<file path="src/rtl/tdm_demux_2x1_if.sv">
`default_nettype none
// ============================================================================
// Module   : tdm_demux_2x1_if
// Purpose  : Bundles the TDM stream input and per-channel outputs of the 2:1 demux.
//            err_clr/err_count exist only when TDM_DEMUX_ERRCNT_EN is defined.
// Revision : 1.0 - initial release
// ============================================================================
interface tdm_demux_2x1_if #(
    parameter int WIDTH = 8
);
    logic [WIDTH-1:0] din;
    logic             din_valid;
    logic             frame_sync;
    logic [WIDTH-1:0] ch0_out;
    logic [WIDTH-1:0] ch1_out;
    logic             ch0_stb;
    logic             ch1_stb;
    logic             locked;
    logic             sync_err;
`ifdef TDM_DEMUX_ERRCNT_EN
    logic             err_clr;
    logic [7:0]       err_count;
`endif

    // Stream source / channel consumer side
    modport master (
        output din,
        output din_valid,
        output frame_sync,
`ifdef TDM_DEMUX_ERRCNT_EN
        output err_clr,
        input  err_count,
`endif
        input  ch0_out,
        input  ch1_out,
        input  ch0_stb,
        input  ch1_stb,
        input  locked,
        input  sync_err
    );

    // Demux side
    modport slave (
        input  din,
        input  din_valid,
        input  frame_sync,
`ifdef TDM_DEMUX_ERRCNT_EN
        input  err_clr,
        output err_count,
`endif
        output ch0_out,
        output ch1_out,
        output ch0_stb,
        output ch1_stb,
        output locked,
        output sync_err
    );
endinterface
`default_nettype wire

</file>
<file path="src/rtl/tdm_demux_2x1.sv">
`default_nettype none
// ============================================================================
// Module   : tdm_demux_2x1
// Purpose  : Splits a two-slot TDM stream (slot 0 marked by frame_sync) back into
//            two registered channel outputs; tracks alignment, flags sync errors.
//            Optional saturating error counter: define TDM_DEMUX_ERRCNT_EN.
// Revision : 1.0 - initial release
// ============================================================================
module tdm_demux_2x1 #(
    parameter int WIDTH = 8
) (
    input  wire               clk,
    input  wire               reset,
    tdm_demux_2x1_if.slave    bus
);

    typedef enum logic [1:0] {
        ST_HUNT = 2'd0,
        ST_EXP0 = 2'd1,
        ST_EXP1 = 2'd2
    } state_t;

    state_t           r_state;
    logic [WIDTH-1:0] r_ch0;
    logic [WIDTH-1:0] r_ch1;
    logic             r_ch0_stb;
    logic             r_ch1_stb;
    logic             r_locked;
    logic             r_sync_err;

    always_ff @(posedge clk or posedge reset) begin
        if (reset) begin
            r_state    <= ST_HUNT;
            r_ch0      <= '0;
            r_ch1      <= '0;
            r_ch0_stb  <= 1'b0;
            r_ch1_stb  <= 1'b0;
            r_locked   <= 1'b0;
            r_sync_err <= 1'b0;
        end else begin
            r_ch0_stb  <= 1'b0;
            r_ch1_stb  <= 1'b0;
            r_sync_err <= 1'b0;
            if (bus.din_valid) begin
                case (r_state)
                    ST_HUNT: begin
                        if (bus.frame_sync) begin
                            r_ch0     <= bus.din;
                            r_ch0_stb <= 1'b1;
                            r_locked  <= 1'b1;
                            r_state   <= ST_EXP1;
                        end
                    end
                    ST_EXP1: begin
                        if (bus.frame_sync) begin
                            // Early sync: restart the frame on this beat, stay aligned
                            r_sync_err <= 1'b1;
                            r_ch0      <= bus.din;
                            r_ch0_stb  <= 1'b1;
                        end else begin
                            r_ch1     <= bus.din;
                            r_ch1_stb <= 1'b1;
                            r_state   <= ST_EXP0;
                        end
                    end
                    ST_EXP0: begin
                        if (bus.frame_sync) begin
                            r_ch0     <= bus.din;
                            r_ch0_stb <= 1'b1;
                            r_state   <= ST_EXP1;
                        end else begin
                            r_sync_err <= 1'b1;
                            r_locked   <= 1'b0;
                            r_state    <= ST_HUNT;
                        end
                    end
                    default: begin
                        r_locked <= 1'b0;
                        r_state  <= ST_HUNT;
                    end
                endcase
            end
        end
    end

    assign bus.ch0_out  = r_ch0;
    assign bus.ch1_out  = r_ch1;
    assign bus.ch0_stb  = r_ch0_stb;
    assign bus.ch1_stb  = r_ch1_stb;
    assign bus.locked   = r_locked;
    assign bus.sync_err = r_sync_err;

`ifdef TDM_DEMUX_ERRCNT_EN
    // Error event decoded from the current beat so the count moves with the pulse
    logic       w_err_event;
    logic [7:0] r_err_count;

    assign w_err_event = bus.din_valid &&
                         (((r_state == ST_EXP1) &&  bus.frame_sync) ||
                          ((r_state == ST_EXP0) && !bus.frame_sync));

    always_ff @(posedge clk or posedge reset) begin
        if (reset) begin
            r_err_count <= 8'd0;
        end else if (bus.err_clr) begin
            r_err_count <= 8'd0;
        end else if (w_err_event && (r_err_count != 8'hFF)) begin
            r_err_count <= r_err_count + 8'd1;
        end
    end

    assign bus.err_count = r_err_count;
`endif

endmodule
`default_nettype wire

</file>
<file path="src/flat_wrapper.sv">
// flat-port wrapper written by rule: the top's interface ports become plain ports
module tdm_demux_2x1_flat 
#(
    parameter int WIDTH = 8
)
  (clk, reset, bus_din, bus_din_valid, bus_frame_sync, bus_ch0_out, bus_ch1_out, bus_ch0_stb, bus_ch1_stb, bus_locked, bus_sync_err);
  tdm_demux_2x1_if #(.WIDTH(WIDTH)) bus_i ();
  input  wire clk;
  input  wire reset;
  input wire logic [$bits(bus_i.din)-1:0] bus_din;
  input wire logic [$bits(bus_i.din_valid)-1:0] bus_din_valid;
  input wire logic [$bits(bus_i.frame_sync)-1:0] bus_frame_sync;
  output wire logic [$bits(bus_i.ch0_out)-1:0] bus_ch0_out;
  output wire logic [$bits(bus_i.ch1_out)-1:0] bus_ch1_out;
  output wire logic [$bits(bus_i.ch0_stb)-1:0] bus_ch0_stb;
  output wire logic [$bits(bus_i.ch1_stb)-1:0] bus_ch1_stb;
  output wire logic [$bits(bus_i.locked)-1:0] bus_locked;
  output wire logic [$bits(bus_i.sync_err)-1:0] bus_sync_err;
  assign bus_i.din = bus_din;
  assign bus_i.din_valid = bus_din_valid;
  assign bus_i.frame_sync = bus_frame_sync;
  assign bus_ch0_out = bus_i.ch0_out;
  assign bus_ch1_out = bus_i.ch1_out;
  assign bus_ch0_stb = bus_i.ch0_stb;
  assign bus_ch1_stb = bus_i.ch1_stb;
  assign bus_locked = bus_i.locked;
  assign bus_sync_err = bus_i.sync_err;
  tdm_demux_2x1 #(.WIDTH(WIDTH)) u_core (.clk(clk), .reset(reset), .bus(bus_i));
endmodule
</file>
<file path="config.mk">
export PLATFORM = asap7
export DESIGN_NAME = tdm_demux_2x1_flat
export DESIGN_NICKNAME = d
export VERILOG_FILES = /design/src/rtl/tdm_demux_2x1_if.sv /design/src/rtl/tdm_demux_2x1.sv /design/src/flat_wrapper.sv
export SDC_FILE = /design/constraint.sdc
export NUM_CORES = 1
export LEC_CHECK = 0
export BUFFER_PORTS_ARGS = -buffer_cell BUFx4_ASAP7_75t_R
export CAP_MARGIN = 20
export CORE_MARGIN = 0.5
export CORE_UTILIZATION = 45
export CORNER = BC
export CTS_CLUSTER_SIZE = 8
export DETAILED_ROUTE_END_ITERATION = 8
export PLACE_DENSITY = 0.83
export SETUP_SLACK_MARGIN = 40.0
export SLEW_MARGIN = 40
export SYNTH_ARGS = -nofsm -noshare
export SYNTH_HDL_FRONTEND = slang
export SYNTH_SLANG_ARGS = --single-unit
</file>
<file path="constraint.sdc">
# times in ps, capacitances in fF
create_clock -name clk -period 170 [get_ports clk]
set_input_delay 25.5 -clock clk [delete_from_list [all_inputs] [get_ports clk]]
set_output_delay 25.5 -clock clk [all_outputs]
set_load 0.5 [all_outputs]
</file>
=== After elaboration in Yosys (flattened, before gate mapping) ===
Cells that the tools add are included.

* Flip-flop bits (word level): 22
* Bits in latches: 0
* Memory bits (writable): 0
* ROM bits: 0
* Input port bits: 12
* Output and inout bits: 20
* Word-level logic and storage cells: 35
* Memories kept: 0

* Add/sub/neg operators: 0
* $mul: 0
* Divide/modulo/power cells: 0
* $lt $le $gt $ge: 0
* Equal/unequal tests: 5
* Shift-type cells: 0
* Multiplexer cells: 15
* Bitwise operators: 2
* Reductions and logical operators: 6

{| class="wikitable"
|+ Operators by type and width
! operator !! number
|-
| $mux W1 || 9
|-
| $reduce_and A3 Y1 || 3
|-
| $mux W2 || 3
|-
| $ne A2 B2 Y1 const B || 3
|-
| $pmux W2 S3 || 1
|-
| $reduce_and A4 Y1 || 1
|-
| $pmux W1 S3 || 1
|-
| $reduce_or A3 Y1 || 1
|-
| $eq A2 B1 Y1 const B || 1
|-
| $eq A2 B2 Y1 const B || 1
|-
| $logic_not A2 Y1 || 1
|-
| $not A1 Y1 || 2
|-
| $pmux W1 S2 || 1
|}

=== Longest topological paths before layout ===
Gate-level depths: netlist (run 1).

* Word-level depth: 4
* Gate-level depth with buffers: 6
* Depth with buffers taken out: 5

=== Worst setup path before layout (run 1) ===
Ideal clock, no wire load.

* Path type: reg2reg
* Start: register u_core.r_state[0]
* End: register u_core.r_ch0[0] (netlist: u_core.bus.ch0_out[0])
* Library setup time: 14.6 ps
* Data arrival time: 125.7 ps
* Data required time: 155.4 ps
* Setup slack: 29.7 ps
* Stages on the path, launching flop included: 7
* Path buffers: 1
* Period minus slack after synthesis: 140.3 ps
* Path through: DFFASRHQNx1 > INVx2 > AO21x1 > BUFx6f > INVx8 > OR2x2 > OA21x2

* Word-level cells in the longest chain between the ends: 3
* Elaborated cells between the ends (all ways): 5
* Those cells by class: 2 x eq/ne; 3 x reduce/logical

{| class="wikitable"
|+ RTL lines
! item !! RTL line !! source
|-
| start, declared || tdm_demux_2x1.sv:23 || <nowiki>state_t r_state;</nowiki>
|-
| start signal, assigned || tdm_demux_2x1.sv:33 || <nowiki>r_state <= ST_HUNT;</nowiki>
|-
| start signal, assigned || tdm_demux_2x1.sv:51 || <nowiki>r_state <= ST_EXP1;</nowiki>
|-
| start signal, assigned || tdm_demux_2x1.sv:63 || <nowiki>r_state <= ST_EXP0;</nowiki>
|-
| $eq A2 B2 Y1 (tied with other cells) || tdm_demux_2x1.sv:45 || <nowiki>case (r_state)</nowiki>
|-
| $reduce_or A3 Y1 (no source line) (*) || -- ||
|-
| $reduce_and A3 Y1 (no source line) (*) || -- ||
|-
| end signal, assigned || tdm_demux_2x1.sv:48 || <nowiki>r_ch0 <= bus.din;</nowiki>
|-
| end signal, assigned || tdm_demux_2x1.sv:58 || <nowiki>r_ch0 <= bus.din;</nowiki>
|-
| end signal, assigned || tdm_demux_2x1.sv:68 || <nowiki>r_ch0 <= bus.din;</nowiki>
|-
| end, declared || tdm_demux_2x1.sv:24 || <nowiki>logic [WIDTH-1:0] r_ch0;</nowiki>
|}

Every way passes the cells marked *; elsewhere a longest branch is shown, timed or not.
A chain may end at the register's enable or synchronous reset.

=== Final worst setup path (run 1) ===
* Start: register u_core.r_state[1]
* End: register u_core.r_ch0[4] (netlist: u_core.bus.ch0_out[4])

Same word-level chain as after synthesis.

==> results.md, run 1 <==
- Worst skew pair latency: roughly 34 ps
- Setup_tns: 0 ps
- Die height: 6.689 um
- Crit. End Element: register
- Root buf cell: BUFx2
- VDD IR max: between 10 and 15 mV
- Switching share of power: 27.93%
- Setup Skew: between 2 and 3 ps
- Max-slew violations: 0
- Synth-to-Final Area Change: 44.35%
- H-Tree Level Count: 1
- Mapped cell area: around 15 sq um
- Initial DRC count: 11
- HPWL Detailed: 200.7 um
- Crit-path max FO: 10
- M4 usage: 2.434%
- Port-buffer cells: 31
- Leakage: 10.70 nW
- Combinational fraction of design power: 40.8%
- Vias in the first global route: 1082
- Number of routed nets with antenna violations: 0
- Via count: roughly 1100
- Die area: 44.74 sq um
- CTS sink cnt: 22
- Int Pwr: 0.0003724 W
- TritonRoute pass-1 iters: 3
- Initial Util: 48.03%
- Final Hold Vio Count: 0
- Peak Freq: 7189 MHz
- Yosys synthesis warning count: 1
- Worst Hold Class: in -> reg
- GRT Overall Usage: under 10%
- M3 Resource Use GR: between 15 and 20%
- Mean post-synth cell area: 0.1471 sq um
- Status: complete, no violations
- Max Root-Sink Buffers: 2
- DR vias/cell: about 5.3
- Post-synthesis cell count: 99
- Max-Cap Viols: 0
- Wirelength per Cell: 1.312 um
- Cts hold-fix bufs: 0
- Clk pwr share: between 10% and 20%
- Total Nets Final: 176
- Final Setup Violations: 0
- Period utilization: between 80% and 90%
- TritonCTS clock tree: built
- Synth Register Bits: 22
- CTS buffer count: 3
- Arrival time of the worst setup path: 161 ps
- Seq pwr share: between 40 and 50%
- Core Footprint: 30.33 sq um
- Reg clk slew, reported paths: between 20 and 30 ps
- Residual overflow from global routing: 0
- Most frequent cells in the layout: INVx1 (22), DFFASRHQNx1 (22), TIEHIx1 (22), BUFx4f (18), OA21x2 (17)
- Library cells used by synthesis: 15
- Worst slew margin: between 50% and 60%
- # diodes: 0
- Gp weighted congestion: 0.4845
- Critical Path RT: ~190 ps
- Psw: roughly 0.00014 W
- Busiest grt layer: M2
- Worst Max-Slew Pin Slew: 133.6 ps
- DIE WIDTH: 6.689 um
- Row Count: 20
- DRT Wirelength: around 270 um
- DRC: 0
- RSZ-0062 raised after global routing: yes
- Final Critical Period: 139.1 ps
- Ratio of cells with drive above 1 in the final layout: 49.38%
- Crit Path Category: reg -> reg
- Largest net degree at the start of global routing: 23
- M2 Use GR: between 15 and 20%
- Startpoint types: register
- I/O pin cnt: 32
- Global-route wire length before repair: 449 um
- Design Power: 0.0005168 W
- Pwr/cell area: 24580 mW/mm^2
- Seq/Total Area, Yosys: 57.26%
==> layer usage <==
metal,up-vias,wire (um)
M7,-,0
M2,551,86
M1,421,-
M4,19,32
M3,85,130
M6,0,0
M5,0,15
==> repair_timing <==
item                                    4_1_cts  5_1_grt
setup buffers                                 4        7
endpoints found under the setup margin       21       39
pin swaps                                     1        1
gates resized for setup                       5       15
==> power by group through the flow <==
| stage | Sequential [W] | Clock [W] | Combinational [W] |
|---|---|---|---|
| 6_report | 0.000227 | 0.0000784 | 0.000211 |
| 5_1_grt | 0.000229 | 0.0000857 | 0.000220 |
| 4_1_cts | 0.000227 | 0.0000796 | 0.000189 |
| 3_5_place_dp | 0.000234 | 0 | 0.000180 |
| 3_3_place_gp | 0.000233 | 0 | 0.000178 |
| 2_1_floorplan | 0.000232 | 0 | 0.000102 |
==> Yosys cell counts, drive strengths merged <==
library cell | count | area [sq um]
DFFASRHQN | 22 | 8.340
INV | 26 | 1.268
AND3 | 2 | 0.1750
AND4 | 2 | 0.2333
OR5 | 8 | 0.9331
OA21 | 17 | 1.735
BUF | 6 | 0.5249
TIEHI | 1 | 0.04374
OR2 | 8 | 0.6998
NAND2 | 1 | 0.08748
AO21 | 6 | 0.5249
==> stage by stage <==
| step | utilization, % | std cells | area (sq um) | setup WS [ps] | hold slack, ps |
|---|---|---|---|---|---|
| after CTS | 66.59 | 195 | 20.19 | 31.50 | 6.791 |
| final | 69.33 | 202 | 21.02 | 30.89 | 7.392 |
| after global placement | 64.47 | 188 | 19.55 | 26.88 | 45.83 |
| after global routing | 69.33 | 202 | 21.02 | 29.41 | 5.933 |
| after floorplan | - | 120 | 15.48 | 30.44 | 25.04 |
| after detailed placement | 64.47 | 188 | 19.55 | 24.13 | 46.00 |
==> registers in the layout, summed over array words and instances (netlist names) <==
register,count
u_core.bus.ch0_out,8
u_core.bus.ch0_stb,1
u_core.bus.ch1_out,8
u_core.bus.ch1_stb,1
u_core.bus.locked,1
u_core.bus.sync_err,1
u_core.r_state,2
==> critical path, cell delays in order (launching register included) <==
cell         delay (ps)
DFFASRHQNx1          49
INVx2                 9
AO21x2               26
INVx8                 9
OR2x2                15
OA21x2               16
==> final cells by class <==
| cell class | instances | area (sq um) |
|---|---|---|
| clock buffers | 3 | 0.2187 |
| fillers | 164 | 9.302 |
| inverters | 26 | 1.283 |
| multi-input cells | 44 | 4.403 |
| flip-flops and latches | 22 | 8.340 |
| well taps | 40 | 1.166 |
| tie cells | 22 | 0.9623 |
| repair buffers | 45 | 4.651 |
==> logic make-up (layout without fill, tap and decap cells) <==
kind of cell / Yosys count / after routing / synth area share (%)
AO/OA/AOI/OAI: 23 / 23 / 15.52
AND/OR/NAND/NOR: 21 / 21 / 14.61
flip-flops: 22 / 22 / 57.26
other: 1 / 22 / 0.3003
buffers and inverters: 32 / 74 / 12.31
==> final timing paths <==
kind | startpoint | endpoint | slack, ps | depth (start not counted)
min | bus_din_valid | u_core.bus.sync_err | 7 | 2
max | u_core.r_state[1] | u_core.bus.ch0_out[4] | 31 | 5
max reg2reg | u_core.r_state[1] | u_core.bus.ch0_out[4] | 31 | 5
max in group asynchronous | reset | u_core.bus.ch1_out[4] | 122 | 2
min reg2reg | u_core.bus.locked | u_core.bus.locked | 51 | 2
min in group asynchronous | reset | u_core.bus.ch0_stb | 26 | 2
Power figures use the tool's default switching activity.
==> inputs of run 2 (changes only) <==
- ABC_AREA: not set -> 1
- PLACE_DENSITY: 0.83 -> 0.82
- clock period: 170 -> 145 ps (I/O delays scaled with it)
==> run 2 against run 1 <==
Effect of this change: total power grew 49%; fmax increased by 7.7%; non-clock buffer count is 28 higher; register-to-register slack got worse by 15 ps.
==> results.md, run 2 <==
- Worst Hold Class: in -> reg
- Wirelength per Cell: 1.347 um (+2.7%)
- Slowest stage delay, CP: 50 ps (about the same)
- Reg clk slew, reported paths: 27 ps (+2 ps)
- Min-delay src: bus_din[3]
- DR vias/cell: 5.158 (-3.2%)
- Gp weighted congestion: 0.4744 (-2.1%)
- Period utilization: 89.06% (+7.2 points)
- Setup Skew: 2.403 ps (-0.1398 ps)
- Max Root-Sink Buffers: 2 (unchanged)
- Core Footprint: 36.57 sq um (+21%)
- Synth async-reset ratio: 100.0% (unchanged)
- Synth Register Bits: 22 (unchanged)
- Largest net degree at the start of global routing: 23 (unchanged)
- FF-to-FF Start: u_core.r_state[0]
- Startpoint types: register
- CTS buffer count: 3 (unchanged)
- CTS sink cnt: 22 (unchanged)
- Most numerous cell in the Yosys netlist: INVx1
- Number of routed nets with antenna violations: 0 (unchanged)
- Dpl cells: 215 (+14%)
- Die height: 7.204 um (+7.7%)
- Global-route wire length before repair: 558 um (+24%)
- Ratio of cells with drive above 1 in the final layout: 44.19% (-5.2 points)
- Hold EP: u_core.bus.ch0_out[3]
- Final Setup Violations: 0 (unchanged)
- Die area: 51.90 sq um (+16%)
- Synth top area cells: DFFASRHQNx1 (48%), OAI21x1 (16%), INVx1 (8.3%)
- Core Util, Final: 75.28% (+6.0 points)
- Synth-to-Final Area Change: 58.92%
- Ys flop type: DFFASRHQNx1
- Crit Path Category: reg -> reg
- Worst Max-Slew Pin Slew: 49.57 ps (-83.99 ps)
- Critical Path RT: 168 ps (-24 ps)
- Reg2reg path depth: 5 (unchanged)
- Hold Crit Depth: 3 (+1)
- Max-Cap Viols: 0 (unchanged)
- Post-synthesis cell count: 118 (+19%)
- TritonRoute pass-1 iters: 3 (unchanged)
- RSZ-0062 raised after global routing: yes
- Yosys synthesis warning count: 1 (unchanged)
- Max-slew violations: 0 (unchanged)
- CP cell instances: BUFx6f, NOR2x2, BUFx6f, OAI21x1, OAI21x1
- Arrival time of the worst setup path: 152 ps (-9 ps)
- Fillers: 169 (+3.0%)
- Mapped cell area: 17.32 sq um (+19%)
- H-Tree Level Count: 1 (unchanged)
- Area share of the largest cell type after synthesis: 48.15% (-9.1 points)
- Worst slew margin: 84.51% (+26 points)
- # diodes: 0 (unchanged)
- Total Nets Final: 228 (+30%)
- Residual overflow from global routing: 0 (unchanged)
- I/O pin cnt: 32 (unchanged)
- Setup WS post-layout: 15.87 ps (-15.02 ps)
- Initial DRC count: 37 (+26)
- Peak Freq: 7744 MHz (+7.7%)
- Crit. End Element: register
- Worst Setup SP: u_core.r_state[0]
- Post-Place Worst Slack: 3.931 ps (-20.20 ps)
- Library cells used by synthesis: 16 (+1)
- Initial Util: 47.37% (-0.66 points)
- Leakage: 14.13 nW (+32%)
- Root buf cell: BUFx2
- Yosys top cell by area: DFFASRHQNx1
- TritonCTS clock tree: built
- Worst r2r dst: u_core.bus.ch0_out[7]
- Final Hold Vio Count: 0 (unchanged)
- Port-buffer cells: 31 (unchanged)
- Seq/Total Area, Yosys: 48.15% (-9.1 points)
- DIE WIDTH: 7.204 um (+7.7%)
- Commonest non-fill, non-tap cell in the layout: BUFx3
- GRT Overall Usage: 8.736% (+0.71 points)
- Crit-path max FO: 8 (-2)
- HPWL Detailed: 232.3 um (+16%)
- VDD IR max: 8.692 mV (-30%)
- Pwr/cell area: 27900 mW/mm^2 (+14%)
- Most frequent cells in the layout: BUFx3 (35), INVx1 (27), OAI21x1 (24), DFFASRHQNx1 (22), TIEHIx1 (22)
- Critical Path Slowest Stage Cell: DFFASRHQNx1
- DRC: 0 (unchanged)
- Status: complete, no violations
- Setup_tns: 0 ps (unchanged)
- Mean post-synth cell area: 0.1468 sq um (-0.23%)
- Vias in the first global route: 1343 (+24%)
- Final Critical Period: 129.1 ps (-9.976 ps)
- Top cells by count, synth: INVx1 (33), OAI21x1 (24), DFFASRHQNx1 (22)
- Worst skew pair latency: 35 ps (about the same)
- Row Count: 22 (+10%)
- Via count: 1336 (+24%)
- Final cell count without fillers: 259 (+28%)
- DRT Wirelength: 349 um (+32%)
- Reg2reg setup slack: 16 ps (-15 ps)
run 2: worst max-delay path, delay by kind of cell, from the launching register on:
kind,cells,cell delay (ps)
flip-flops,1,50
buffers and inverters,2,38
AO/OA/AOI/OAI,2,16
AND/OR/NAND/NOR,1,11
run 2: worst max path at each step:
stage / slack, ps / cells past startpoint / endpoint
after floorplan: 4 / 4 / u_core.bus.ch0_out[0]
after global placement: 8 / 4 / u_core.bus.ch1_out[6]
after detailed placement: 4 / 4 / u_core.bus.ch1_out[0]
after CTS: 17 / 2 / bus_ch0_out[5]
after global routing: 13 / 5 / u_core.bus.ch0_out[0]
final: 16 / 5 / u_core.bus.ch0_out[7]
run 2: area by class of cell:
class	instances	area [sq um]	area share (%)
timing repair buffer	73	7.480	27.17
tap	44	1.283	4.661
inverter	34	1.720	6.250
sequential	22	8.340	30.30
clock buffer	4	0.3937	1.430
tie	22	0.9623	3.496
multi-input combinational	60	7.348	26.69
run 2: per-stage QoR:
step,area (sq um),total power [W],hold slack [ps]
global placement,22.69,0.0005002,41.23
finish,27.53,0.0007681,1.539
CTS,26.30,0.0007270,0.02058
floorplan,18.27,0.0004079,22.35
detailed placement,22.69,0.0005053,41.29
global route,27.53,0.0007928,0.03541
run 2: timing repair:
item,in CTS,in global routing
pin swaps,9,13
setup endpoints to repair,42,42
resized for setup,39,1
hold buffers,0,2
setup buffers,24,12
hold endpoints to repair,0,2
gates cloned,2,0
run 2: where the power goes:
| group | leakage (nW) | switching [W] | internal (W) |
|---|---|---|---|
| Sequential | 2.49 | 0.0000153 | 0.000237 |
| Combinational | 11.4 | 0.000170 | 0.000216 |
| Clock | 0.283 | 0.0000704 | 0.0000593 |
| Total | 14.1 | 0.000255 | 0.000513 |
run 2: cell families after synthesis:
group | after synthesis | synth area share, %
buf+inv | 37 | 11.20
simple gates | 29 | 20.79
compound gates | 29 | 19.61
other cells | 1 | 0.2525
flops | 22 | 48.15
run 2: per-layer routing:
layer | wire length (um) | vias to the layer above | GRT usage [%] | share of wire, %
M1 | - | 528 | - | -
M2 | 112 | 705 | 17.18 | 32
M4 | 30 | 21 | 2.570 | 8.6
M3 | 188 | 82 | 19.06 | 54
M7 | 0 | - | 0 | 0
M6 | 0 | 0 | 0 | 0
M5 | 17 | 0 | 3.873 | 4.9
==> inputs of run 3 (changes only) <==
- REMOVE_ABC_BUFFERS: not set -> 1
==> run 3 against run 2 <==
Effect of this change: total power down 8.3%; core utilization down 2.9 points; via count up 2.1%; sequential power about the same; flip-flop and latch count unchanged; register-to-register slack worse by 5 ps; clock power down 26%; setup slack worse by 4.5 ps; worst hold slack better by 0.12 ps; critical path type unchanged; highest routed layer unchanged; critical path depth down 1; die area unchanged; cell count down 3.1%.
==> results.md, run 3 (synthesis gave the netlist of run 2 again) <==
- Reg clk slew, reported paths: 27 ps (about the same)
- Multi-input gate area: 7.290 sq um (-0.79%)
- DRT Wirelength: 328 um (-6.0%)
- Core Footprint: 36.57 sq um (unchanged)
- Worst skew pair latency: 34 ps (about the same)
- VDD IR max: 8.225 mV (-5.4%)
- Final Hold Vio Count: 0 (unchanged)
- Worst slew margin: 83.93% (-0.57 points)
- Max-Cap Viols: 0 (unchanged)
- TritonRoute pass-1 iters: 2 (-1)
- Total Nets Final: 221 (-3.1%)
- Row Count: 22 (unchanged)
- Period utilization: 92.19% (+3.1 points)
- Sequential cell area: 8.340 sq um (unchanged)
- Slowest stage delay, CP: 58 ps (+8 ps)
- Initial Util: 47.37% (unchanged)
- Pwr/cell area: 26630 mW/mm^2 (-4.6%)
- Die height: 7.204 um (unchanged)
- DRC: 0 (unchanged)
- Gp weighted congestion: 0.4864 (+2.5%)
- Die area: 51.90 sq um (unchanged)
- Final cell count without fillers: 251 (-3.1%)
- Global-route wire length before repair: 527 um (-5.6%)
- Residual overflow from global routing: 0 (unchanged)
- Port-buffer cells: 31 (unchanged)
- CTS buffer count: 3 (unchanged)
- DR vias/cell: 5.434 (+5.3%)
- I/O pin cnt: 32 (unchanged)
- Initial DRC count: 2 (-95%)
- RSZ-0062 raised after global routing: yes
- Dpl cells: 216 (+0.47%)
- Synth-to-Final Area Change: 52.78%
- Post-Place Worst Slack: 9.210 ps (+5.279 ps)
- Leakage: 13.23 nW (-6.3%)
- Ratio of cells with drive above 1 in the final layout: 41.55% (-2.6 points)
- Crit. End Element: register
- Status: complete, no violations
- Crit-path max FO: 5 (-3)
- Commonest non-fill, non-tap cell in the layout: BUFx3
- Worst Max-Slew Pin Slew: 51.41 ps (+1.840 ps)
- Via count: 1364 (+2.1%)
- Max-slew violations: 0 (unchanged)
- Peak Freq: 7481 MHz (-3.4%)
- TritonCTS clock tree: built
- Startpoint types: register
- Number of routed nets with antenna violations: 0 (unchanged)
- H-Tree Level Count: 1 (unchanged)
- CP cell instances: BUFx3, NOR2x2, NOR2x1, AOI21x1
- Final Critical Period: 133.7 ps (+4.547 ps)
- Final Setup Violations: 0 (unchanged)
- Wirelength per Cell: 1.307 um (-3.0%)
- Worst Hold Class: in -> reg
- Fillers: 168 (-0.59%)
- HPWL Detailed: 225 um (-3.1%)
- Setup Skew: 2.161 ps (-0.2427 ps)
- Root buf cell: BUFx2
- GRT Overall Usage: 8.321% (-0.41 points)
- Most frequent cells in the layout: BUFx3 (31), INVx1 (28), OAI21x1 (24), DFFASRHQNx1 (22), TIEHIx1 (22)
- Vias in the first global route: 1274 (-5.1%)
- CTS sink cnt: 22 (unchanged)
- # diodes: 0 (unchanged)
- Arrival time of the worst setup path: 158 ps (+6 ps)
- Setup WS post-layout: 11.32 ps (-4.547 ps)
- Critical Path RT: 169 ps (about the same)
- Crit Path Category: reg -> reg
- Critical Path Slowest Stage Cell: DFFASRHQNx1
- DIE WIDTH: 7.204 um (unchanged)
- Largest net degree at the start of global routing: 23 (unchanged)
- Max Root-Sink Buffers: 2 (unchanged)
-- run 3: area by class of cell --
| class | instances | share of cell area [%] |
|---|---|---|
| clock buffer | 3 | 0.8264 |
| sequential | 22 | 31.52 |
| timing repair buffer | 66 | 25.45 |
| inverter | 34 | 6.171 |
| tie | 22 | 3.636 |
| tap | 44 | 4.848 |
| multi-input combinational | 60 | 27.55 |
-- run 3: what timing repair did --
item                       4_1_cts  5_1_grt
hold endpoints to repair         0        1
hold buffers                     0        1
resized for setup               29        3
gates cloned                     2        0
setup endpoints to repair       41       42
pin swaps                        5        4
setup buffers                   21        8
-- run 3: metrics by stage --
stage | hold WS, ps | cell area (sq um) | total power (W) | utilization [%] | TNS, ps
after detailed placement | 41.03 | 22.74 | 0.0005051 | 62.20 | 0
after global placement | 41.07 | 22.74 | 0.0005012 | 62.20 | 0
after global routing | 1.158 | 26.46 | 0.0007262 | 72.37 | 0
after floorplan | 16.64 | 17.86 | 0.0004001 | - | -3.271
after CTS | 0.8520 | 25.53 | 0.0006781 | 69.82 | 0
final | 1.656 | 26.46 | 0.0007047 | 72.37 | 0
-- run 3: worst paths after layout --
path | startpoint | endpoint | slack [ps] | cells after the start
min reg2reg | u_core.bus.ch0_out[6] | u_core.bus.ch0_out[6] | 58 | 4
min in group asynchronous | reset | u_core.bus.ch0_out[0] | 9 | 3
max | u_core.r_state[1] | u_core.bus.sync_err | 11 | 4
min | bus_din[1] | u_core.bus.ch0_out[1] | 2 | 3
max reg2reg | u_core.r_state[1] | u_core.bus.sync_err | 11 | 4
max in group asynchronous | reset | u_core.bus.ch1_out[7] | 122 | 3
-- run 3: worst max-delay path, delay by kind of cell, from the launching register on --
| family | cells | cell delay, ps |
|---|---|---|
| AOI/OAI and AO/OA | 1 | 10 |
| buffers and inverters | 1 | 26 |
| DFF | 1 | 58 |
| and+or+nand+nor | 2 | 29 |
-- run 3: metal layers --
layer / share of wire, % / track usage [%] / vias up / wire [um]
M3: 54 / 18.09 / 79 / 177
M7: 0 / 0 / - / 0
M2: 34 / 16.88 / 748 / 110
M4: 7.3 / 1.907 / 24 / 24
M6: 0 / 0 / 0 / 0
M5: 4.9 / 3.697 / 0 / 16
M1: - / - / 513 / -
-- run 3: report_power, final --
part           switching, W  internal [W]
clock network     0.0000679     0.0000285
logic              0.000161      0.000195
registers         0.0000154      0.000237
